## src/rtl/irrigation_bus_pkg.sv

```systemverilog
// Shared types and constants for the irrigation peripheral-bus master.
package irrigation_bus_pkg;

    localparam int ADDR_W = 5;
    localparam int DATA_W = 32;

    localparam logic [ADDR_W-1:0] DEF_EC_ADDR   = 5'h04;
    localparam logic [ADDR_W-1:0] DEF_GPIO_ADDR = 5'h00;

    localparam int VALVE_BIT = 0;
    localparam int ALARM_BIT = 1;

    typedef enum logic [2:0] {
        ST_IDLE,
        ST_RD,
        ST_DECIDE,
        ST_WR,
        ST_WAIT
    } state_t;

    // Valve has hysteresis between low and high; the alarm has none.
    function automatic logic [1:0] decide_cmd(
        input logic [15:0] ec,
        input logic [1:0]  prev,
        input logic [15:0] low,
        input logic [15:0] high,
        input logic [15:0] alarm
    );
        logic [1:0] cmd;
        cmd = prev;
        if (ec < low) begin
            cmd[VALVE_BIT] = 1'b1;
        end else if (ec > high) begin
            cmd[VALVE_BIT] = 1'b0;
        end
        cmd[ALARM_BIT] = (ec >= alarm);
        return cmd;
    endfunction

endpackage

```

## src/rtl/bus_timeout_counter.sv

```systemverilog
// Down-counter that flags the last allowed wait cycle of a bus transaction.
module bus_timeout_counter #(
    parameter int TIMEOUT_CYCLES = 16
) (
    input  logic clk,
    input  logic rst,
    input  logic load,
    input  logic tick,
    input  logic clear,
    output logic expired
);
    localparam int CNT_W = $clog2(TIMEOUT_CYCLES + 1);

    logic [CNT_W-1:0] count;

    always_ff @(posedge clk or negedge rst) begin
        if (!rst) begin
            count <= '0;
        end else if (clear) begin
            count <= '0;
        end else if (load) begin
            count <= CNT_W'(TIMEOUT_CYCLES);
        end else if (tick && (count != '0)) begin
            count <= count - CNT_W'(1);
        end
    end

    assign expired = (count == CNT_W'(1));

endmodule

```

## src/rtl/irrigation_bus_master.sv

```systemverilog
// Polls the conductivity register, applies valve/alarm hysteresis and writes
// the command to GPIO over the shared peripheral bus.
//
// state  | meaning
// IDLE   | bus idle, waiting for enable
// RD     | first cycle launches the read strobes, then waits for ready
// DECIDE | computes valve/alarm and launches the GPIO write
// WR     | waits for write ready
// WAIT   | period down-count between polls
module irrigation_bus_master
    import irrigation_bus_pkg::*;
#(
    parameter int                PERIOD_CYCLES  = 1000,
    parameter int                TIMEOUT_CYCLES = 16,
    parameter logic [ADDR_W-1:0] EC_ADDR        = DEF_EC_ADDR,
    parameter logic [ADDR_W-1:0] GPIO_ADDR      = DEF_GPIO_ADDR,
    parameter logic [15:0]       EC_LOW         = 16'd300,
    parameter logic [15:0]       EC_HIGH        = 16'd600,
    parameter logic [15:0]       EC_ALARM       = 16'd900
) (
    input  logic              clk,
    input  logic              rst,
    input  logic              enable,
    output logic [ADDR_W-1:0] bus_addr,
    output logic              bus_cs,
    output logic              bus_rd,
    output logic              bus_wr,
    output logic [DATA_W-1:0] bus_wdata,
    input  logic [DATA_W-1:0] bus_rdata,
    input  logic              bus_ready,
    output logic [15:0]       ec_value,
    output logic [1:0]        valve_cmd,
    output logic              busy,
    output logic              timeout_err
);
    localparam int PW = $clog2(PERIOD_CYCLES + 1);

    state_t        state;
    logic [PW-1:0] period_cnt;
    logic [1:0]    next_cmd;
    logic          tmo_load;
    logic          tmo_tick;
    logic          tmo_clear;
    logic          tmo_expired;
    logic          unused_rdata_hi;

    assign unused_rdata_hi = ^bus_rdata[DATA_W-1:16];

    assign next_cmd = decide_cmd(ec_value, valve_cmd, EC_LOW, EC_HIGH, EC_ALARM);
    assign busy     = (state == ST_RD) || (state == ST_DECIDE) || (state == ST_WR);

    // Ready only counts while a strobe is actually on the bus.
    assign tmo_load  = ((state == ST_RD) && !bus_cs) || (state == ST_DECIDE);
    assign tmo_tick  = ((state == ST_RD) || (state == ST_WR)) && bus_cs && !bus_ready;
    assign tmo_clear = bus_cs && bus_ready;

    bus_timeout_counter #(
        .TIMEOUT_CYCLES(TIMEOUT_CYCLES)
    ) u_timeout (
        .clk    (clk),
        .rst    (rst),
        .load   (tmo_load),
        .tick   (tmo_tick),
        .clear  (tmo_clear),
        .expired(tmo_expired)
    );

    always_ff @(posedge clk or negedge rst) begin
        if (!rst) begin
            state       <= ST_IDLE;
            period_cnt  <= '0;
            bus_addr    <= '0;
            bus_cs      <= 1'b0;
            bus_rd      <= 1'b0;
            bus_wr      <= 1'b0;
            bus_wdata   <= '0;
            ec_value    <= '0;
            valve_cmd   <= '0;
            timeout_err <= 1'b0;
        end else begin
            case (state)
                ST_IDLE: begin
                    if (enable) begin
                        state <= ST_RD;
                    end
                end
                ST_RD: begin
                    if (!bus_cs) begin
                        bus_cs   <= 1'b1;
                        bus_rd   <= 1'b1;
                        bus_addr <= EC_ADDR;
                    end else if (bus_ready) begin
                        ec_value <= bus_rdata[15:0];
                        bus_cs   <= 1'b0;
                        bus_rd   <= 1'b0;
                        bus_addr <= '0;
                        state    <= ST_DECIDE;
                    end else if (tmo_expired) begin
                        timeout_err <= 1'b1;
                        bus_cs      <= 1'b0;
                        bus_rd      <= 1'b0;
                        bus_addr    <= '0;
                        period_cnt  <= PW'(PERIOD_CYCLES);
                        state       <= ST_WAIT;
                    end
                end
                ST_DECIDE: begin
                    valve_cmd <= next_cmd;
                    bus_cs    <= 1'b1;
                    bus_wr    <= 1'b1;
                    bus_addr  <= GPIO_ADDR;
                    bus_wdata <= {{(DATA_W-2){1'b0}}, next_cmd};
                    state     <= ST_WR;
                end
                ST_WR: begin
                    if (bus_ready || tmo_expired) begin
                        if (!bus_ready) begin
                            timeout_err <= 1'b1;
                        end
                        bus_cs     <= 1'b0;
                        bus_wr     <= 1'b0;
                        bus_addr   <= '0;
                        bus_wdata  <= '0;
                        period_cnt <= PW'(PERIOD_CYCLES);
                        state      <= ST_WAIT;
                    end
                end
                ST_WAIT: begin
                    if (!enable) begin
                        state <= ST_IDLE;
                    end else if (period_cnt <= PW'(1)) begin
                        state <= ST_RD;
                    end else begin
                        period_cnt <= period_cnt - PW'(1);
                    end
                end
                default: begin
                    state <= ST_IDLE;
                end
            endcase
        end
    end

endmodule

```

## config.mk

```make
export PLATFORM = ihp-sg13g2
export DESIGN_NAME = irrigation_bus_master
export DESIGN_NICKNAME = d
export VERILOG_FILES = /design/src/rtl/irrigation_bus_pkg.sv /design/src/rtl/bus_timeout_counter.sv /design/src/rtl/irrigation_bus_master.sv
export SDC_FILE = /design/constraint.sdc
export NUM_CORES = 1
export LEC_CHECK = 0
export BUFFER_PORTS_ARGS = -buffer_cell sg13g2_buf_2
export CORE_MARGIN = 35
export CORE_UTILIZATION = 30
export CTS_BUF_LIST = sg13g2_buf_16
export CTS_CLUSTER_DIAMETER = 200
export CTS_CLUSTER_SIZE = 8
export DETAILED_ROUTE_END_ITERATION = 8
export HOLD_SLACK_MARGIN = 0.08
export PLACE_DENSITY_LB_ADDON = 0.05
export REMOVE_ABC_BUFFERS = 1
export SYNTH_ARGS = -nofsm -noshare
export SYNTH_HDL_FRONTEND = slang
export SYNTH_SLANG_ARGS = --single-unit
```

## constraint.sdc

```tcl
create_clock -name clk -period 1.93 [get_ports clk]
set_clock_uncertainty 0.1 [all_clocks]
set_input_delay 0.0965 -clock clk [delete_from_list [all_inputs] [get_ports clk]]
set_output_delay 0.0965 -clock clk [all_outputs]
set_load 0.005 [all_outputs]
```

==> results.json, run 1 <==
{
  "outcome": "finished, final reports clean",
  "root_buffer": "buf_16",
  "reg2reg_from": "state[0]",
  "fp.dieW_um": 188.4,
  "finalCritPeriodShare_pct": 78.18,
  "hold_path_depth": 3,
  "dp_cells": 302,
  "p_leak_nw": 539.1,
  "min_from": "enable",
  "timing.hold.ws_ps": 122.3,
  "report.final.hold_viol_count": 0,
  "critPathKind": "flip-flop to flip-flop",
  "drc": 0,
  "gp_congestion": 0.5316,
  "grt_pass1_wl_um": 14980,
  "slew_headroom_pct": 83.98,
  "critPathMaxFanout": 8,
  "max_slew.worst_pin.slew_ps": 401.8,
  "grt_setup_unrepaired": "false",
  "io_buffers": 45,
  "cts_tree": "built",
  "antenna_found_initial": 0,
  "grt_pass1_vias": 2047,
  "grt_util_all_layers_pct": 3.850,
  "cp.required_ps": 1870,
  "syn_area_um2": 4204,
  "cts_resized": 0,
  "yosysWarningCount": 1,
  "period_minus_slack_ps": 1509,
  "reg2reg_to": "ec_value[0]",
  "firstDrtPassIters": 4,
  "initial_core_util_pct": 31.40,
  "endpoint_kind": "flip-flop",
  "vdd_ir_drop_max_uv": 7113,
  "cp-start-kind": "flip-flop",
  "cp_slowest_stage_delay_ps": 350,
  "grt.overflow.total": 0,
  "drv_cap": 0,
  "syn_area_per_cell_um2": 16.62,
  "cts_num_sinks": 43,
  "synth_seq_cells": 43,
  "clkTransAtPathRegs_ps": 20,
  "io_pins": 96,
  "detail_route.wirelength_um": 10080,
  "dpl.hpwl_um": 8247,
  "internal_power_mw": 2.916,
  "setup_tns_ps": 0,
  "p_total_mw": 3.911,
  "fp.dieH_um": 188.4,
  "crit_path_end": "ec_value[0]",
  "pwr-share-seq_pct": 49.1,
  "h-tree-depth": 3,
  "clkPwrFrac_pct": 24.8,
  "vias": 1778,
  "antenna_left": 0,
  "nets": 367,
  "grt_max_degree": 9,
  "arrival_ps": 1450,
  "crit_chain": "nor2b_1, nand2b_1, nor2_1, buf_8, mux2_1",
  "p_comb_share_pct": 26.1,
  "drive_gt1_share_pct": 18.56,
  "final_common_cell": "buf_2",
  "via_per_inst": 5.323,
  "cellPowerDensity_nw_per_um2": 734.7,
  "critPathSlowestCell": "nor2_1",
  "numCtsBuffers": 9,
  "hold_class": "input pin to flip-flop",
  "die_area_um2": 35490,
  "final_cell_mix": "45 x buf_2, 43 x dfrbpq_1, 34 x tielo",
  "coreArea_um2": 13390,
  "insertedDiodeCount": 0,
  "setup-violations-final": 0,
  "drv_fanout": 0,
  "fin_cells": 334,
  "ys_types": 30,
  "area_growth_pct": 26.63,
  "rrSetupSlack_ps": 420,
  "switching_share_pct": 25.44,
  "cts_buffer_depth": 2,
  "crit_start": "state[0]",
  "dr_wl_metal4_um": 9,
  "p_sw_uw": 995.0,
  "postSynthCellCount": 253,
  "seq_area_frac_synth_pct": 50.11,
  "max_freq_mhz": 662.8,
  "route.metal3.wl_um": 5178,
  "r2r_cells": 5,
  "wl_metal2_um": 4891,
  "row_count": 30,
  "drt-initial-drc-count": 41,
  "tap_cells": 0,
  "wl_per_cell_um": 30.17,
  "drv_slew": 0,
  "clk_latency_ps": 160
}
-- metrics by stage --
step                      area, µm²  setup slack [ps]  util (%)
after floorplan                4059             380.0         -
after global placement         4594             398.8     34.31
after detailed placement       4594             409.2     34.31
after CTS                      5323             401.7     39.76
after global routing           5323             295.0     39.76
final                          5323             421.2     39.76
-- routing by layer --
metal	track usage [%]	vias up	share of wire (%)
Metal5	0	-	0
Metal4	0	0	0.089
Metal3	7.119	4	51
Metal2	8.382	783	49
Metal1	-	991	-
-- critical path, delay by kind of cell (launching register included) --
family | cells | cell delay [ps]
buf+inv | 1 | 190
flops | 1 | 260
mux | 1 | 160
simple gates | 3 | 680
-- Yosys cell counts, drive strengths merged --
| master | number | area [µm²] |
|---|---|---|
| and2 | 6 | 54.43 |
| or2 | 4 | 36.29 |
| inv | 16 | 88.91 |
| or3 | 3 | 38.10 |
| nor2 | 15 | 116.1 |
| o21ai | 31 | 281.2 |
| a21o | 9 | 114.3 |
| dfrbpq | 43 | 2107 |
| mux2 | 17 | 308.4 |
| nor2b | 5 | 45.36 |
| nand3b | 1 | 12.70 |
| or4 | 3 | 43.55 |
| nand3 | 5 | 45.36 |
| buf | 42 | 384.7 |
| and4 | 1 | 14.52 |
| nand2b | 5 | 45.36 |
| a221oi | 2 | 29.03 |
| and3 | 3 | 38.10 |
| a22oi | 4 | 43.39 |
| nand2 | 12 | 87.09 |
| nor4 | 4 | 65.32 |
| a21oi | 12 | 108.9 |
| tielo | 1 | 7.258 |
| nor3 | 9 | 88.91 |
-- what timing repair did --
item / CTS / global route
setup buffers: 0 / 0
hold buffers: 18 / 0
endpoints found under the hold margin: 20 / 0
-- worst min path at each step --
stage                     to
6_report       period_cnt[9]
3_5_place_dp     ec_value[5]
5_1_grt        period_cnt[9]
2_1_floorplan    bus_addr[2]
3_3_place_gp     ec_value[9]
4_1_cts        period_cnt[9]
-- flip-flops by register name, indices dropped and copies added, names as in the netlist --
name / flops
bus_cs: 1
bus_rd: 1
bus_wr: 1
valve_cmd: 2
bus_wdata: 2
ec_value: 16
timeout_err: 1
u_timeout.count: 5
period_cnt: 10
bus_addr: 1
state: 3
-- power by group through the flow --
stage	combinational (mW)	clock, mW	sequential [mW]
finish	1.02	0.969	1.92
global placement	1.02	0	1.94
CTS	1.04	0.993	1.93
floorplan	0.587	0	1.90
global route	1.16	1.02	1.97
detailed placement	1.02	0	1.94
-- cells by family after synthesis --
| logic type | Yosys count | share of synthesized area [%] |
|---|---|---|
| AND/OR/NAND/NOR | 76 | 17.39 |
| AO/OA/AOI/OAI | 58 | 13.72 |
| buffers and inverters | 58 | 11.26 |
| flip-flops | 43 | 50.11 |
| multiplexers | 17 | 7.337 |
| other | 1 | 0.1726 |
-- final cells by class --
type / instances / area [µm²]
multi-input cells: 151 / 1617
repair buffers: 76 / 829.2
inverters: 16 / 88.91
clock buffers: 9 / 408.2
fillers: 833 / 8067
clock inverters: 5 / 27.22
tie cells: 34 / 246.8
flip-flops and latches: 43 / 2107
Note: power is estimated with default switching activity, not from simulation.
==> run 2, diff against run 1 <==
clock period = 1.4 ns   (was 1.93 ns; I/O delays follow)
==> run 2 against run 1 <==
Hold slack lost 26 ps; sequential cell count is the same; final area grew 1.3%; count of clock-buffer cells in the layout is the same; global-route usage is essentially flat; power grew 39%; non-clock buffer count grew 7; fmax grew 22%; sequential power grew 38%; register-to-register slack lost 260 ps; wire length grew 0.31%; via count grew 2.7%; highest routed layer is now Metal5.
==> results.json, run 2 (same netlist as run 1, synthesis figures left out) <==
{
  "outcome": "finished, final reports clean",
  "p_sw_mw": 1.402,
  "h-tree-depth": 3,
  "setup_tns_ps": 0,
  "drt-initial-drc-count": 43,
  "cellPowerDensity_nw_per_um2": 1011,
  "dp_cells": 309,
  "io_buffers": 45,
  "nets": 374,
  "hold_path_depth": 3,
  "p_total_mw": 5.453,
  "whs_endpoint": "period_cnt[9]",
  "largest_reg_flops": 16,
  "report.final.hold_viol_count": 0,
  "max_freq_mhz": 807.2,
  "reg2reg_from": "state[0]",
  "initial_core_util_pct": 31.40,
  "wl_metal2_um": 4849,
  "setup-violations-final": 0,
  "critPathKind": "flip-flop to flip-flop",
  "internal_power_mw": 4.050,
  "max_slew.worst_pin.slew_ps": 285.5,
  "layout_setup_ws_ps": 161.2,
  "fp.dieH_um": 188.4,
  "via_per_inst": 5.355,
  "fp.dieW_um": 188.4,
  "hold_class": "input pin to flip-flop",
  "endpoint_kind": "flip-flop",
  "drv_fanout": 0,
  "rrSetupSlack_ps": 160,
  "die_area_um2": 35490,
  "slew_headroom_pct": 88.61,
  "root_buffer": "buf_16",
  "clkTransAtPathRegs_ps": 20,
  "coreArea_um2": 13390,
  "grt.overflow.total": 0,
  "reg2reg_to": "ec_value[0]",
  "tap_cells": 0,
  "grt_pass1_wl_um": 14860,
  "clkPwrFrac_pct": 24.6,
  "drv_slew": 0,
  "period_minus_slack_ps": 1239,
  "top_register": "ec_value",
  "p_leak_nw": 532.9,
  "cp.required_ps": 1340,
  "dr_wl_metal4_um": 49,
  "grt_util_all_layers_pct": 3.839,
  "vias": 1826,
  "fin_cells": 341,
  "pwr-share-seq_pct": 48.6,
  "drv_cap": 0,
  "drc": 0,
  "p_comb_share_pct": 26.8,
  "dpl.hpwl_um": 8276,
  "critPathMaxFanout": 7,
  "area_growth_pct": 28.27,
  "row_count": 30,
  "insertedDiodeCount": 0,
  "min_from": "enable",
  "grt_max_degree": 9,
  "io_pins": 96,
  "arrival_ps": 1180,
  "cts_tree": "built",
  "final_cell_mix": "47 x buf_2, 43 x dfrbpq_1, 34 x tielo",
  "r2r_cells": 6,
  "finalCritPeriodShare_pct": 88.49,
  "cts_buffer_depth": 2,
  "grt_setup_unrepaired": "false",
  "gp_congestion": 0.5314,
  "cts_resized": 0,
  "final_common_cell": "buf_2",
  "antenna_found_initial": 0,
  "switching_share_pct": 25.71,
  "cp-start-kind": "flip-flop",
  "pre_cts_ws_ps": 135.8,
  "wl_per_cell_um": 29.65,
  "layout_top_registers": "ec_value: 16 flops, period_cnt: 10 flops, u_timeout.count: 5 flops",
  "firstDrtPassIters": 5,
  "vdd_ir_drop_max_uv": 11520,
  "route.metal3.wl_um": 5203,
  "cts_num_sinks": 43,
  "numCtsBuffers": 9,
  "grt_pass1_vias": 1977,
  "top_layer_used": "Metal5",
  "drive_gt1_share_pct": 19.35,
  "detail_route.wirelength_um": 10110,
  "antenna_left": 0,
  "clk_latency_ps": 160
}
[run 2: power groups by stage]
| stage | logic, mW | clock network, mW | registers [mW] |
|---|---|---|---|
| 6_report | 1.46 | 1.34 | 2.65 |
| 5_1_grt | 1.65 | 1.42 | 2.72 |
| 4_1_cts | 1.49 | 1.37 | 2.66 |
| 3_5_place_dp | 1.45 | 0 | 2.67 |
| 3_3_place_gp | 1.46 | 0 | 2.67 |
| 2_1_floorplan | 0.809 | 0 | 2.62 |
[run 2: how the worst max path moves through the flow]
stage	from	to	slack, ps	cells past startpoint
floorplan	state[0]	ec_value[0]	-150	4
detailed placement	state[0]	ec_value[2]	140	6
global placement	state[0]	ec_value[2]	140	6
finish	state[0]	ec_value[0]	160	6
CTS	state[0]	ec_value[0]	120	6
global route	state[0]	ec_value[1]	60	6
[run 2: stage by stage]
step                utilization, %  instance area (µm²)  hold WS, ps
floorplan                        -                 4059        65.57
global placement             34.82                 4663        131.9
detailed placement           34.82                 4663        137.6
CTS                          40.27                 5392        82.06
global route                 40.27                 5392        97.03
finish                       40.27                 5392        96.61
[run 2: critical path: stages, from the launching register on]
cell,delay [ps]
dfrbpq_1,230
nor2b_1,170
nand2b_1,100
nor2_1,120
buf_8,110
buf_2,120
mux2_1,170
[run 2: area by class of cell]
class	count	area (µm²)
clock inverter	5	27.22
fill	846	7998
timing repair buffer	83	898.1
clock buffer	9	408.2
multi-input combinational	151	1617
inverter	16	88.91
sequential	43	2107
tie	34	246.8
[run 2: layer usage]
layer	track usage, %	up-vias
Metal1	-	1012
Metal2	8.551	791
Metal5	0	-
Metal4	0	2
Metal3	6.946	21
[run 2: what timing repair did]
action / 4_1_cts / 5_1_grt
hold endpoints to repair: 22 / 0
hold buffers: 18 / 0
setup buffers: 0 / 0
==> run 3, diff against run 2 <==
clock period = 1.6 ns   (was 1.4 ns; I/O delays follow)
==> run 3 against run 2 <==
Fmax down 13%; critical path depth shrank 1; sequential share of layout area grew 0.43 points; via count decreased by 0.44%; sequential cell count unchanged; critical endpoint is now ec_value[2]; largest cell class unchanged; largest power group unchanged; highest routed layer is now Metal4.
==> results.json, run 3 (same netlist as run 1, synthesis figures left out) <==
{
  "pwr-share-seq_pct": 48.9,
  "setup-violations-final": 0,
  "wl_per_cell_um": 30.04,
  "cts_tree": "built",
  "die_area_um2": 35490,
  "placed_area_um2": 4605,
  "layout_top_registers": "ec_value: 16 flops, period_cnt: 10 flops, u_timeout.count: 5 flops",
  "dr_wl_metal4_um": 19,
  "io_buffers": 45,
  "cts_setup_buffers": 0,
  "outcome": "finished, final reports clean",
  "tap_cells": 0,
  "area_growth_pct": 26.89,
  "period_minus_slack_ps": 1427,
  "critPathKind": "flip-flop to flip-flop",
  "cellPowerDensity_nw_per_um2": 888.7,
  "vias": 1818,
  "arrival_ps": 1370,
  "max_freq_mhz": 700.8,
  "drc": 0,
  "switching_share_pct": 25.72,
  "gp_congestion": 0.5324,
  "critPathMaxFanout": 8,
  "clkTransAtPathRegs_ps": 20,
  "internal_power_mw": 3.521,
  "cp.required_ps": 1540,
  "fin_cells": 335,
  "slew_headroom_pct": 87.98,
  "max_slew.worst_pin.slew_ps": 301.3,
  "fillers": 854,
  "cp-start-kind": "flip-flop",
  "cts_num_sinks": 43,
  "clkPwrFrac_pct": 24.9,
  "io_pins": 96,
  "crit_chain": "nor2b_1, nand2b_1, nor2_1, buf_8, mux2_1",
  "final_cell_area_um2": 5334,
  "grt_pass1_wl_um": 14980,
  "dp_cells": 303,
  "p_comb_share_pct": 26.2,
  "final_common_cell": "buf_2",
  "largest_reg_flops": 16,
  "grt.overflow.total": 0,
  "endpoint_kind": "flip-flop",
  "p_sw_mw": 1.219,
  "fp.dieH_um": 188.4,
  "p_leak_nw": 533.4,
  "clk_latency_ps": 160,
  "firstDrtPassIters": 4,
  "final_cell_mix": "47 x buf_2, 43 x dfrbpq_1, 34 x tielo",
  "antenna_left": 0,
  "drive_gt1_share_pct": 19.10,
  "cp_slowest_stage_delay_ps": 280,
  "via_per_inst": 5.427,
  "initial_core_util_pct": 31.40,
  "grt_setup_unrepaired": "false",
  "hold_class": "input pin to flip-flop",
  "report.final.hold_viol_count": 0,
  "fp.dieW_um": 188.4,
  "drt-initial-drc-count": 28,
  "row_count": 30,
  "antenna_found_initial": 0,
  "postLayoutCoreUtil_pct": 39.84,
  "h-tree-depth": 3,
  "insertedDiodeCount": 0,
  "grt_util_all_layers_pct": 3.847,
  "grt_max_degree": 9,
  "critPathSlowestCell": "nor2_1",
  "wl_metal2_um": 4730,
  "drv_fanout": 0,
  "dpl.hpwl_um": 8260,
  "numCtsBuffers": 9,
  "detail_route.wirelength_um": 10060,
  "coreArea_um2": 13390,
  "top_register": "ec_value",
  "nets": 368,
  "drv_cap": 0,
  "drv_slew": 0,
  "vdd_ir_drop_max_uv": 6135,
  "finalCritPeriodShare_pct": 89.18,
  "grt_pass1_vias": 2050,
  "route.metal3.wl_um": 5312,
  "root_buffer": "buf_16",
  "setup_tns_ps": 0,
  "cts_buffer_depth": 2
}
run 3: final timing paths:
path	from	slack, ps	cells after the start	endpoint
hold / removal	enable	110	3	period_cnt[9]
hold reg to reg	timeout_err	180	1	timeout_err
setup reg to reg	state[0]	170	5	ec_value[2]
max in group asynchronous	rst	540	4	bus_addr[2]
min in group asynchronous	rst	390	2	ec_value[12]
setup / recovery	state[0]	170	5	ec_value[2]
run 3: repair_timing:
action	4_1_cts	5_1_grt
hold buffers	18	0
endpoints found under the hold margin	21	0
gates resized for setup	0	0
endpoints found under the setup margin	0	0
run 3: layout make-up:
type                            count  area, µm²  area share, %
Sequential cell                    43       2107          39.49
Multi-Input combinational cell    151       1617          30.31
Timing Repair Buffer               77      840.1          15.75
Clock buffer                        9      408.2          7.653
Tie cell                           34      246.8          4.626
Inverter                           16      88.91          1.667
Clock inverter                      5      27.22         0.5102
run 3: power by group through the flow:
| stage | Combinational (mW) | Clock [mW] | Sequential [mW] |
|---|---|---|---|
| floorplan | 0.707 | 0 | 2.29 |
| global placement | 1.24 | 0 | 2.34 |
| detailed placement | 1.24 | 0 | 2.33 |
| CTS | 1.27 | 1.20 | 2.33 |
| global route | 1.41 | 1.24 | 2.37 |
| finish | 1.24 | 1.18 | 2.32 |
run 3: critical path: cells and delay by family (launching register included):
family / cells / cell delay [ps]
buf+inv: 1 / 170
flops: 1 / 260
mux: 1 / 160
simple gates: 3 / 610
run 3: metrics by stage:
stage | setup slack [ps] | power, mW | hold slack [ps]
finish | 173.1 | 4.741 | 111.2
global route | 78.00 | 5.024 | 121.5
CTS | 159.9 | 4.801 | 95.42
detailed placement | 164.6 | 3.576 | 153.3
global placement | 161.1 | 3.579 | 143.8
floorplan | 50.03 | 2.998 | 75.57
run 3: routing by layer:
metal / up-vias / global-route usage, % / part of all wire (%)
Metal5: - / 0 / 0
Metal3: 4 / 7.119 / 53
Metal2: 823 / 8.370 / 47
Metal1: 991 / - / -
Metal4: 0 / 0 / 0.19
